<file path="config.mk">
export PLATFORM = ihp-sg13g2
export DESIGN_NAME = interval_timer
export DESIGN_NICKNAME = d
export VERILOG_FILES = /design/src/rtl/timer_pkg.sv /design/src/rtl/timer_prescaler.sv /design/src/rtl/interval_timer.sv
export SDC_FILE = /design/constraint.sdc
export NUM_CORES = 1
export LEC_CHECK = 0
export BUFFER_PORTS_ARGS = -buffer_cell sg13g2_buf_2
export CORE_MARGIN = 17
export CORE_UTILIZATION = 40
export CTS_CLUSTER_DIAMETER = 120
export DETAILED_ROUTE_END_ITERATION = 8
export PLACE_DENSITY = 0.63
export SLEW_MARGIN = 5
export SYNTH_ARGS = -nofsm -noshare
export SYNTH_HDL_FRONTEND = slang
export SYNTH_SLANG_ARGS = --single-unit
</file>
<file path="constraint.sdc">
create_clock -name clk -period 1.6 [get_ports clk]
set_input_delay 0.32 -clock clk [delete_from_list [all_inputs] [get_ports clk]]
set_output_delay 0.32 -clock clk [all_outputs]
set_load 0.03 [all_outputs]
</file>
<file path="src/rtl/timer_pkg.sv">
// Shared types and default widths for the interval timer.
package timer_pkg;

  localparam int TIMER_WIDTH       = 16;
  localparam int TIMER_PRESC_WIDTH = 8;

  typedef enum logic [1:0] {
    IDLE  = 2'd0,
    RUN   = 2'd1,
    PAUSE = 2'd2
  } timer_state_e;

endpackage

</file>
<file path="src/rtl/timer_prescaler.sv">
// Free-running divider: strobe on the enabled cycle where the phase counter equals div, then wrap.
// Phase is frozen while enable is low; clear forces phase back to 0.
module timer_prescaler
  import timer_pkg::*;
#(
  parameter int W = TIMER_PRESC_WIDTH
) (
  input  logic         clk,
  input  logic         clrn,
  input  logic         clear,
  input  logic         enable,
  input  logic [W-1:0] div,
  output logic         strobe
);

  logic [W-1:0] phase_q;

  assign strobe = enable && (phase_q == div);

  always_ff @(posedge clk or negedge clrn) begin
    if (!clrn) begin
      phase_q <= '0;
    end else if (clear) begin
      phase_q <= '0;
    end else if (enable) begin
      phase_q <= strobe ? '0 : phase_q + 1'b1;
    end
  end

endmodule

</file>
<file path="src/rtl/interval_timer.sv">
// Programmable interval timer with one-shot/auto-reload and pause; all outputs registered.
// Prescaler is built only when INTERVAL_TIMER_PRESCALER_EN is defined, otherwise every RUN cycle strobes.
module interval_timer
  import timer_pkg::*;
#(
  parameter int WIDTH       = TIMER_WIDTH,
  parameter int PRESC_WIDTH = TIMER_PRESC_WIDTH
) (
  input  logic                   clk,
  input  logic                   clrn,
  input  logic                   start,
  input  logic                   stop,
  input  logic                   pause,
  input  logic                   auto_reload,
  input  logic [WIDTH-1:0]       period,
  input  logic [PRESC_WIDTH-1:0] presc_div,
  input  logic                   done_clr,
  output logic                   tick,
  output logic                   busy,
  output logic                   done,
  output logic [WIDTH-1:0]       count
);

  localparam logic [WIDTH-1:0] ONE = WIDTH'(1);

  timer_state_e     state_q, state_nx;
  logic [WIDTH-1:0] count_q, count_nx;
  logic [WIDTH-1:0] period_q;
  logic             reload_q;
  logic             tick_q, tick_nx;
  logic             busy_q;
  logic             done_q, done_set;

  logic active, load, advance, strobe;

  assign active = (state_q != IDLE);
  // A zero-period start is treated as absent; stop outranks start.
  assign load    = start && (period != '0) && !stop;
  assign advance = active && !pause && !stop && !load;

`ifdef INTERVAL_TIMER_PRESCALER_EN
  logic [PRESC_WIDTH-1:0] div_q;

  always_ff @(posedge clk or negedge clrn) begin
    if (!clrn) begin
      div_q <= '0;
    end else if (load) begin
      div_q <= presc_div;
    end
  end

  timer_prescaler #(
    .W (PRESC_WIDTH)
  ) u_prescaler (
    .clk    (clk),
    .clrn   (clrn),
    .clear  (load),
    .enable (advance),
    .div    (div_q),
    .strobe (strobe)
  );
`else
  logic unused_presc_div;

  assign unused_presc_div = ^presc_div;
  assign strobe           = advance;
`endif

  always_comb begin
    state_nx = state_q;
    count_nx = count_q;
    tick_nx  = 1'b0;
    done_set = 1'b0;
    if (stop) begin
      if (active) state_nx = IDLE;
    end else if (load) begin
      state_nx = RUN;
      count_nx = period;
    end else if (active && pause) begin
      state_nx = PAUSE;
    end else if (active) begin
      // Releasing pause counts in the same cycle, so the delay equals the pause length.
      state_nx = RUN;
      if (strobe) begin
        if (count_q == ONE) begin
          tick_nx  = 1'b1;
          done_set = 1'b1;
          if (reload_q) begin
            count_nx = period_q;
          end else begin
            count_nx = '0;
            state_nx = IDLE;
          end
        end else begin
          count_nx = count_q - ONE;
        end
      end
    end
  end

  always_ff @(posedge clk or negedge clrn) begin
    if (!clrn) begin
      state_q  <= IDLE;
      count_q  <= '0;
      period_q <= '0;
      reload_q <= 1'b0;
      tick_q   <= 1'b0;
      busy_q   <= 1'b0;
      done_q   <= 1'b0;
    end else begin
      state_q <= state_nx;
      count_q <= count_nx;
      tick_q  <= tick_nx;
      busy_q  <= (state_nx != IDLE);
      done_q  <= done_set | (done_q & ~done_clr);
      if (load) begin
        period_q <= period;
        reload_q <= auto_reload;
      end
    end
  end

  assign tick  = tick_q;
  assign busy  = busy_q;
  assign done  = done_q;
  assign count = count_q;

endmodule

</file>
==> metrics.md, run 1 <==
| Metric | Value |
|---|---|
| TritonCTS clock tree | built |
| NetSw | 495 uW |
| CP Class | input port to flop |
| Fmax | 745 MHz |
| Reg-to-reg endpoint | busy |
| Iter 0 DRT Violations | 64 |
| Net Sw Frac | 21.8% |
| Area grow syn2layout | 17.8% |
| Clk pin slew, worst setup/hold paths | 0.04 ns |
| Worst Tran Pin Value | 0.260 ns |
| Worst Setup Slack, final | 0.257 ns |
| Layout filler cell count | 544 |
| Seq pwr share | 65.3% |
| Hold Slack | 0.273 ns |
| Metal3 usage | 11.3% |
| Mapped Cells | 219 |
| Final instance area | 4300 um2 |
| Clock buffer count from CTS | 9 |
| Post-CTS Resized | 0 |
| HP Class | input port to flop |
| Crit path DAT | 1.43 ns |
| Row count | 24 |
| Worst vdd ir | 6.79 mV |
| DR DRC count | 0 |
| Routing usage on Metal2 | 16.1% |
| Min Tclk post-route | 1.34 ns |
| Power per Cell Area | 527 nW/um2 |
| Post-Syn Area per Cell | 16.7 um2 |
| Most common cell after layout, fill and taps aside | buf_2 |
| Via count of the first global-routing pass | 1868 |
| CTS sink cnt | 38 |
| Hold_buf cts | 0 |
| Combinational fraction of design power | 16.0% |
| Hold_sp | period[6] |
| Worst r2r path cells | 6 |
| Total negative slack | 0 ns |
| Internal power | 1770 uW |
| Syn_nets | 250 |
| H-tree levels | 3 |
| Hold Path Stages | 3 |
| DR pass1 iterations | 4 |
| Slowest stage delay, CP | 0.24 ns |
| First-pass GRT wire length | 12100 um |
| Clock latency on the worst-skew pair | 0.23 ns |
| MaxCap Viol Count | 0 |
| Total gr overflow | 0 |
| CP startpoint kind | input port |
| Gr usage total | 6.75% |
| LEAKAGE | 0.282 uW |
| Status | completed |
| Antenna Violating Nets Remaining | 0 |
| Layout Nets | 318 |
| Max-fanout violation count | 0 |
| Hold Fails Final Rpt | 0 |
| Setup crit end kind | flop |
| Reg2reg setup slack | 0.28 ns |
| Yosys reg bits | 38 |
| Slew Limit Fails | 0 |
| Crit path from | period[5] |
| DP Area | 4160 um2 |
| Seq/Total Area, Yosys | 51.0% |
| Placer Congestion | 0.481 |
| Setup Fix Bufs, Post-CTS | 0 |
| Ys Warns | 1 |
| RSZ-0062 raised after global routing | no |
| Clock power frac | 18.7% |
| WHS Endpoint | period_q[6] |
| Netlist cell types | 32 |
| Hpwl dp | 6190 um |
| GR Util Metal4 | 0.0858% |
| Final setup fails | 0 |
| Clock skew | 0.00375 ns |
| Layout cell share with drive strength beyond 1 | 24.4% |
| Antenna diode count | 0 |
| Largest net degree at the start of global routing | 9 |
| Busiest grt layer | Metal2 |
| CP cell instances | buf_2 > nor4_1 > nand4_1 > buf_2 > and2_1 > buf_1 > nand2_1 > nand4_1 |
| Most frequent cells in the layout | buf_2 (46), dfrbpq_1 (38), o21ai_1 (34) |
| Core area | 8620 um2 |
| Req. time, crit path | 1.69 ns |
| Worst slew margin | 89.6% |
| Tcrit/Tclk final | 83.9% |
| Vias per inst | 6.26 |
| DIE AREA | 16800 um2 |
| Vias | 1796 |
| CP max stage cell | nor4_1 |
| Initial antenna violation count | 0 |
| Synthesized area | 3650 um2 |
| Crit path max fanout | 7 |
| I/O Pins | 50 |
| Initial Utilization | 42.4% |
| CTS Buffer Depth | 2 |
| Pre-CTS setup slack | 0.0657 ns |
| Root Buffer | buf_4 |
| Tap Count | 0 |
| Worst reg2reg path startpoint | count[5] |
| Routed WL | 7830 um |
| Port Buffer Count | 41 |
| Avg WL per Cell | 27.3 um |
| Die X | 130 um |
| Die Height | 130 um |
## cell type report
cell class	count	area, um2	area share [%]
flip-flops and latches	38	1860	43.3
multi-input cells	155	1590	37.1
repair buffers	68	624	14.5
clock buffers	9	131	3.04
inverters	15	81.6	1.90
clock inverters	2	10.9	0.253
## worst max-delay path: cells and delay by family
family	cells	cell delay (ns)
AND/OR/NAND/NOR	5	0.76
buffers and inverters	3	0.36
## synthesized netlist by cell type, drive strengths merged
library cell | count | area [um2]
dfrbpq | 38 | 1860
o21ai | 34 | 308
nand2 | 20 | 145
inv | 15 | 81.6
nor3 | 14 | 142
nand3 | 13 | 118
buf | 11 | 114
nand4 | 8 | 87.1
nor2 | 8 | 65.3
nor4 | 8 | 120
a21oi | 7 | 74.4
a22oi | 7 | 75.9
nand2b | 7 | 63.5
or4 | 6 | 88.9
a221oi | 5 | 72.6
mux2 | 5 | 90.7
or2 | 4 | 38.1
and2 | 2 | 18.1
nand3b | 2 | 25.4
or3 | 2 | 25.4
and3 | 1 | 12.7
nor2b | 1 | 9.07
xor2 | 1 | 14.5
## flip-flops by register name, indices dropped and copies added (netlist names)
signal,count
tick,1
count,16
state_q,2
period_q,16
done,1
busy,1
reload_q,1
## through the flow
step | cells | power [uW] | util (%)
6_report | 287 | 2270 | 49.9
5_1_grt | 287 | 2360 | 49.9
4_1_cts | 287 | 2280 | 49.9
3_5_place_dp | 276 | 1850 | 48.3
3_3_place_gp | 276 | 1850 | 48.3
2_1_floorplan | 219 | 1700 | -
## routing by layer
layer | vias up | part of all wire, % | routed length [um]
Metal1 | 959 | - | -
Metal5 | - | 0 | 0
Metal2 | 821 | 52 | 4050
Metal4 | 0 | 0.83 | 65
Metal3 | 16 | 47 | 3710
## worst max-delay path by stage
stage	slack (ns)	end	cells after the start
6_report	0.26	count[8]	8
5_1_grt	0.15	count[13]	5
4_1_cts	0.26	busy	6
3_5_place_dp	0.07	count[10]	8
3_3_place_gp	0.07	period_q[0]	9
2_1_floorplan	0.34	count[11]	6
## cells by family after synthesis
group	after synthesis	share of synthesized area, %
multiplexers	5	2.48
flip-flops	38	51.0
AND/OR/NAND/NOR	96	26.2
buffers and inverters	26	5.37
XOR/XNOR	1	0.397
AO/OA/AOI/OAI	53	14.5
## power groups by stage
stage | sequential, uW | clock (uW) | combinational [uW]
2_1_floorplan | 1530 | 0 | 166
3_3_place_gp | 1490 | 0 | 359
3_5_place_dp | 1490 | 0 | 362
4_1_cts | 1480 | 434 | 365
5_1_grt | 1490 | 476 | 398
6_report | 1480 | 425 | 362
Power figures use the tool's default switching activity.
==> inputs of run 2 (changes only) <==
--- a/config.mk
+++ b/config.mk
@@ -5,6 +5,7 @@
 export SDC_FILE = /design/constraint.sdc
 export NUM_CORES = 1
 export LEC_CHECK = 0
+export ABC_AREA = 1
 export BUFFER_PORTS_ARGS = -buffer_cell sg13g2_buf_2
 export CORE_MARGIN = 17
 export CORE_UTILIZATION = 40
==> constraint.sdc (replaced) <==
create_clock -name clk -period 1.3 [get_ports clk]
set_input_delay 0.26 -clock clk [delete_from_list [all_inputs] [get_ports clk]]
set_output_delay 0.26 -clock clk [all_outputs]
set_load 0.03 [all_outputs]
==> run 2 against run 1 <==
  * Cell area increased by 10%
  * Worst hold slack worse by 0.053 ns
  * Via count up 11%
  * Clock skew rose by 0.00094 ns
  * Setup slack worse by 0.12 ns
  * Critical path depth grew 2
  * Core utilization rose by 2.1 points
  * Largest cell class unchanged
==> metrics.md, run 2 <==
| Metric | Value |
|---|---|
| Req. time, crit path | 1.42 ns (was 1.69 ns) |
| Crit path max fanout | 3 (was 7) |
| Final instance area | 4740 um2 (was 4300 um2) |
| Most common cell after layout, fill and taps aside | nand2_1 (was buf_2) |
| Worst Tran Pin Value | 0.229 ns (was 0.260 ns) |
| Row count | 25 (was 24) |
| DR pass1 iterations | 4 (unchanged) |
| CP startpoint kind | flop (was input port) |
| Iter 0 DRT Violations | 118 (was 64) |
| Status | completed (unchanged) |
| Hold Fails Final Rpt | 0 (unchanged) |
| DIE AREA | 17200 um2 (was 16800 um2) |
| DR WL Metal3 | 3670 um (was 3710 um) |
| Total gr overflow | 0 (unchanged) |
| Via count of the first global-routing pass | 2071 (was 1868) |
| Synth area leaders | dfrbpq_1 (49%), nand2_1 (15%), o21ai_1 (5.8%) (was dfrbpq_1 (51%), o21ai_1 (8.4%), nand2_1 (4.0%)) |
| CTS Buffer Depth | 2 (unchanged) |
| Hold Slack | 0.220 ns (was 0.273 ns) |
| Hold_sp | period[5] (was period[6]) |
| Most frequent cells in the layout | nand2_1 (77), buf_2 (49), buf_1 (41) (was buf_2 (46), dfrbpq_1 (38), o21ai_1 (34)) |
| LEAKAGE | 0.294 uW (was 0.282 uW) |
| Worst reg2reg path startpoint | count[1] (was count[5]) |
| Synth Flop Type | dfrbpq_1 (unchanged) |
| Core area | 9120 um2 (was 8620 um2) |
| Avg WL per Cell | 21.3 um (was 27.3 um) |
| Post-synth top area cell | dfrbpq_1 (unchanged) |
| Layout filler cell count | 556 (was 544) |
| Clock buffer count from CTS | 9 (unchanged) |
| Die Height | 131 um (was 130 um) |
| Antenna Violating Nets Remaining | 0 (unchanged) |
| RSZ-0062 raised after global routing | no (unchanged) |
| Fmax | 862 MHz |
| Clock skew | 0.00469 ns (was 0.00375 ns) |
| Yosys top cell area share | 49.3% (was 51.0%) |
| Antenna diode count | 0 (unchanged) |
| Tap Count | 0 (unchanged) |
| First-pass GRT wire length | 12400 um (was 12100 um) |
| Total negative slack | 0 ns (unchanged) |
| Vias per inst | 5.31 (was 6.26) |
| Netlist cell types | 23 (was 32) |
| Syn_nets | 305 (was 250) |
| Clock latency on the worst-skew pair | 0.23 ns (about the same) |
| HP Class | input port to flop (unchanged) |
| Most frequent cell after synthesis | nand2_1 (was dfrbpq_1) |
| Placer Congestion | 0.488 (was 0.481) |
| MaxCap Viol Count | 0 (unchanged) |
| Worst slew margin | 90.9% (was 89.6%) |
| Die X | 131 um (was 130 um) |
| Largest net degree at the start of global routing | 9 (unchanged) |
| Crit path DAT | 1.28 ns (was 1.43 ns) |
| Hold_buf cts | 0 (unchanged) |
| DP Area | 4540 um2 (was 4160 um2) |
| Ys Warns | 1 (unchanged) |
| Routed WL | 7970 um (was 7830 um) |
| Gr usage total | 6.61% (was 6.75%) |
| Hold Path Stages | 3 (unchanged) |
| Worst r2r path cells | 10 (was 6) |
| Area grow syn2layout | 25.6% (was 17.8%) |
| Power per Cell Area | 617 nW/um2 (was 527 nW/um2) |
| Layout Nets | 406 (was 318) |
| Crit path from | count[1] (was period[5]) |
| Post-Syn Area per Cell | 13.8 um2 (was 16.7 um2) |
| Seq/Total Area, Yosys | 49.3% (was 51.0%) |
| Port Buffer Count | 41 (unchanged) |
| Finished Core Util | 52.0% (was 49.9%) |
| Metal2 wire length | 4110 um (was 4050 um) |
| Layout cell share with drive strength beyond 1 | 20.5% (was 24.4%) |
| Initial antenna violation count | 0 (unchanged) |
| H-tree levels | 3 (unchanged) |
| Hpwl dp | 6420 um (was 6190 um) |
| CTS sink cnt | 38 (unchanged) |
| Mapped Cells | 274 (was 219) |
| CP Class | flop to flop (was input port to flop) |
| Max Used Layer | Metal4 (unchanged) |
| Tcrit/Tclk final | 89.3% |
| Max-fanout violation count | 0 (unchanged) |
| Clk pin slew, worst setup/hold paths | 0.04 ns (about the same) |
| Worst vdd ir | 8.21 mV (was 6.79 mV) |
| Most frequent cells after synthesis | nand2_1 (78), dfrbpq_1 (38), inv_1 (31) (was dfrbpq_1 (38), o21ai_1 (34), nand2_1 (20)) |
| Min Tclk post-route | 1.16 ns |
| Setup crit end kind | flop (unchanged) |
| Initial Utilization | 41.4% (was 42.4%) |
| Slew Limit Fails | 0 (unchanged) |
| TritonCTS clock tree | built (unchanged) |
| Root Buffer | buf_4 (unchanged) |
| Synthesized area | 3770 um2 (was 3650 um2) |
| Final setup fails | 0 (unchanged) |
| WL Metal4 | 191 um (was 65 um) |
| Vias | 1991 (was 1796) |
| I/O Pins | 50 (unchanged) |
| Yosys reg bits | 38 (unchanged) |
| DR DRC count | 0 (unchanged) |
## run 2: changes by cell type in the layout (fill, tap and decap cells not counted), moves of 9 or more
cell     change
o21ai_1     -10
inv_1       +15
nand3_1      +9
nor3_1      -10
nand2_1     +57
buf_1       +23
nor2_1      +22
## run 2: layout make-up
type	instances	area (um2)	share of cell area [%]
Timing Repair Buffer	98	894	18.9
Inverter	32	181	3.83
Clock inverter	2	10.9	0.230
Multi-Input combinational cell	196	1660	35.0
Clock buffer	9	131	2.76
Sequential cell	38	1860	39.3
## run 2: per-layer routing
layer	track usage, %	up-vias
Metal4	0.137	0
Metal2	16.5	862
Metal3	10.6	24
Metal5	0	-
Metal1	-	1105
## run 2: power breakdown
part           total, uW  switching [uW]  internal [uW]
clock network        521             263            258
registers           1830            68.7           1760
logic                572             344            228
total               2920             676           2250
## run 2: logic make-up (layout without fill, tap and decap cells)
| group | count (synthesis) | after routing | synth area share (%) |
|---|---|---|---|
| mux | 1 | 1 | 0.481 |
| buf+inv | 40 | 141 | 6.92 |
| simple gates | 153 | 153 | 32.3 |
| compound gates | 39 | 39 | 9.81 |
| flops | 38 | 38 | 49.3 |
| xor+xnor | 3 | 3 | 1.15 |
## run 2: path summary, 6_finish.rpt
check,end,slack (ns)
worst min-delay path,period_q[5],0.22
min in group asynchronous,period_q[9],0.29
worst max-delay path,count[11],0.14
max in group asynchronous,period_q[6],0.70
worst min register to register,period_q[13],0.29
worst max register to register,count[11],0.14
## run 2: per-stage QoR
| stage | power, uW | setup WS (ns) | instances |
|---|---|---|---|
| 6_report | 2920 | 0.140 | 375 |
| 4_1_cts | 2940 | 0.0871 | 372 |
| 2_1_floorplan | 2170 | 0.0831 | 274 |
| 5_1_grt | 3050 | 0.00304 | 375 |
| 3_3_place_gp | 2400 | -0.0444 | 361 |
| 3_5_place_dp | 2410 | -0.0630 | 361 |
## run 2: worst max-delay path, cell delays in order, from the launching register on
cell and delay, ns:
dfrbpq_1 0.21, nor2_2 0.07, nand3_1 0.16, nor2_2 0.11, nand2_1 0.13, nor2_2 0.10, nand2_1 0.08, nand2_1 0.04
nand2_1 0.06, nand2_1 0.05, nand2_1 0.05
## run 2: timing repair
action	4_1_cts	5_1_grt
endpoints found under the setup margin	0	9
gates resized for setup	0	6
setup buffers	0	3
==> inputs of run 3 (changes only) <==
--- a/config.mk
+++ b/config.mk
@@ -12,6 +12,7 @@
 export CTS_CLUSTER_DIAMETER = 120
 export DETAILED_ROUTE_END_ITERATION = 8
 export PLACE_DENSITY = 0.63
+export RECOVER_POWER = 50
 export SLEW_MARGIN = 5
 export SYNTH_ARGS = -nofsm -noshare
 export SYNTH_HDL_FRONTEND = slang
==> run 3 against run 2 <==
  * Cell count unchanged
  * Critical path depth unchanged
  * Clock power about the same
  * Cell area down 0.34%
  * Combinational power down 0.9%
  * Critical path type unchanged
  * Routed wire length down 0.18%
  * Register-to-register slack about the same
==> metrics.md, run 3 (synthesized netlist as in run 2, its figures left out) <==
| Metric | Value |
|---|---|
| WHS Endpoint | period_q[5] (unchanged) |
| Layout Nets | 406 (unchanged) |
| DR DRC count | 0 (unchanged) |
| Most common cell after layout, fill and taps aside | nand2_1 (unchanged) |
| Final instance area | 4720 um2 (was 4740 um2) |
| Avg WL per Cell | 21.2 um (was 21.3 um) |
| HP Class | input port to flop (unchanged) |
| Worst reg2reg path startpoint | count[3] (was count[1]) |
| Slowest stage delay, CP | 0.20 ns (was 0.21 ns) |
| Area grow syn2layout | 25.1% (was 25.6%) |
| Min Tclk post-route | 1.16 ns (about the same) |
| Status | completed (unchanged) |
| Placer Congestion | 0.488 (unchanged) |
| Layout cell share with drive strength beyond 1 | 18.1% (was 20.5%) |
| H-tree levels | 3 (unchanged) |
| RSZ-0062 raised after global routing | no (unchanged) |
| CP startpoint kind | flop (unchanged) |
| Hold Path Stages | 3 (unchanged) |
| Reg2reg setup slack | 0.14 ns (about the same) |
| Clock latency on the worst-skew pair | 0.23 ns (about the same) |
| Reg-to-reg endpoint | count[2] (was count[11]) |
| DR WL Metal3 | 3660 um (was 3670 um) |
| MaxCap Viol Count | 0 (unchanged) |
| Port Buffer Count | 41 (unchanged) |
| DR pass1 iterations | 4 (unchanged) |
| Tcrit/Tclk final | 89.2% (was 89.3%) |
| Die X | 131 um (unchanged) |
| Vias | 1993 (was 1991) |
| Fmax | 862 MHz (about the same) |
| Gr usage total | 6.61% (unchanged) |
| WL Metal4 | 191 um (unchanged) |
| Core area | 9120 um2 (unchanged) |
| Worst vdd ir | 8.20 mV (was 8.21 mV) |
| First-pass GRT wire length | 12400 um (unchanged) |
| CP max stage cell | dfrbpq_1 (unchanged) |
| Clock power frac | 17.8% (about the same) |
| Via count of the first global-routing pass | 2071 (unchanged) |
| CTS sink cnt | 38 (unchanged) |
| Net Sw Frac | 23.1% (about the same) |
| TritonCTS clock tree | built (unchanged) |
| Power per Cell Area | 618 nW/um2 (was 617 nW/um2) |
| CP cell instances | nor2_2 > buf_1 > nand2_1 > nor2_1 > nand3_1 > buf_2 > buf_4 > o21ai_1 > nand2_1 > nand3_1 (was nor2_2 > nand3_1 > nor2_2 > nand2_1 > nor2_2 > nand2_1 > nand2_1 > nand2_1 > nand2_1 > nand2_1) |
| Die Height | 131 um (unchanged) |
| NetSw | 674 uW (was 676 uW) |
| Clock buffer count from CTS | 9 (unchanged) |
| Req. time, crit path | 1.41 ns (was 1.42 ns) |
| Setup crit end kind | flop (unchanged) |
| Final setup fails | 0 (unchanged) |
| Hold Slack | 0.220 ns (about the same) |
| Clk pin slew, worst setup/hold paths | 0.04 ns (about the same) |
| Metal2 wire length | 4100 um (was 4110 um) |
| Tap Count | 0 (unchanged) |
| Vias per inst | 5.31 (about the same) |
| Hold_buf cts | 0 (unchanged) |
| CP Class | flop to flop (unchanged) |
| DIE AREA | 17200 um2 (unchanged) |
| Row count | 25 (unchanged) |
| CTS Buffer Depth | 2 (unchanged) |
| Worst slew margin | 90.9% (about the same) |
| LEAKAGE | 0.294 uW (about the same) |
| Most frequent cells in the layout | nand2_1 (77), buf_1 (50), buf_2 (40) (was nand2_1 (77), buf_2 (49), buf_1 (41)) |
| Initial Utilization | 41.4% (unchanged) |
| Clock skew | 0.00471 ns (was 0.00469 ns) |
| Iter 0 DRT Violations | 111 (was 118) |
| Worst Tran Pin Value | 0.229 ns (about the same) |
| Crit path DAT | 1.27 ns (was 1.28 ns) |
| Total gr overflow | 0 (unchanged) |
| Seq pwr share | 62.7% (was 62.6%) |
| Hpwl dp | 6420 um (unchanged) |
| Antenna Violating Nets Remaining | 0 (unchanged) |
| Worst r2r path cells | 10 (unchanged) |
| Hold Fails Final Rpt | 0 (unchanged) |
| Final cell count without fillers | 375 (unchanged) |
| Critical path's top delay family | simple AND/OR/NAND/NOR gates (unchanged) |
| Routed WL | 7960 um (was 7970 um) |
| I/O Pins | 50 (unchanged) |
| Hold_sp | period[5] (unchanged) |
| Max-fanout violation count | 0 (unchanged) |
| Power Total | 2920 uW (about the same) |
| DP Area | 4540 um2 (unchanged) |
| CP bufs+invs | 3 (was 0) |
| Combinational fraction of design power | 19.4% (was 19.6%) |
| Slew Limit Fails | 0 (unchanged) |
| Largest net degree at the start of global routing | 9 (unchanged) |
| Antenna diode count | 0 (unchanged) |
| Crit path max fanout | 4 (was 3) |
| Placed Instances | 361 (unchanged) |
| Internal power | 2240 uW (was 2250 uW) |
| Initial antenna violation count | 0 (unchanged) |
| Root Buffer | buf_4 (unchanged) |
## run 3: changes by cell type in the layout (fill, tap and decap cells not counted)
cell,previous run,this run
buf_1,41,50
buf_2,49,40
## run 3: power groups by stage
stage                     Combinational (uW)  Clock [uW]  Sequential (uW)
after floorplan                          250           0             1920
after global placement                   560           0             1840
after detailed placement                 567           0             1840
after CTS                                570         538             1830
after global routing                     631         575             1840
final                                    567         520             1830
## run 3: timing repair
| action | CTS | global route |
|---|---|---|
| setup buffers | 0 | 3 |
| setup endpoints to repair | 0 | 9 |
| hold endpoints to repair | 0 | 0 |
| gates resized for setup | 0 | 6 |
## run 3: layout make-up
cell class,count,area [um2]
Multi-Input combinational cell,196,1660
Clock inverter,2,10.9
Sequential cell,38,1860
Timing Repair Buffer,98,878
Inverter,32,181
Fill cell,560,4390
Clock buffer,9,131
## run 3: stage by stage
stage	setup WS [ns]	utilization, %	setup TNS, ns
floorplan	0.0831	-	0
global placement	-0.0444	49.8	-0.313
CTS	0.0871	51.3	0
detailed placement	-0.0630	49.8	-0.577
finish	0.140	51.8	0
global route	0.00305	51.8	0
## run 3: worst max-delay path by stage
stage | start | to | depth (start not counted)
3_5_place_dp | period[13] | count[4] | 10
5_1_grt | count[3] | count[14] | 11
3_3_place_gp | period[14] | count[4] | 10
2_1_floorplan | count[1] | count[15] | 8
4_1_cts | count[0] | count[13] | 8
6_report | count[3] | count[2] | 10
## run 3: worst min-delay path: stages
cell and delay [ns]:
buf_2 0.06, nand2_1 0.05, o21ai_1 0.04
## run 3: routing by layer
metal	up-vias	track usage [%]	share of wire, %
Metal4	0	0.137	2.4
Metal1	1105	-	-
Metal5	-	0	0
Metal3	24	10.6	46
Metal2	864	16.5	52
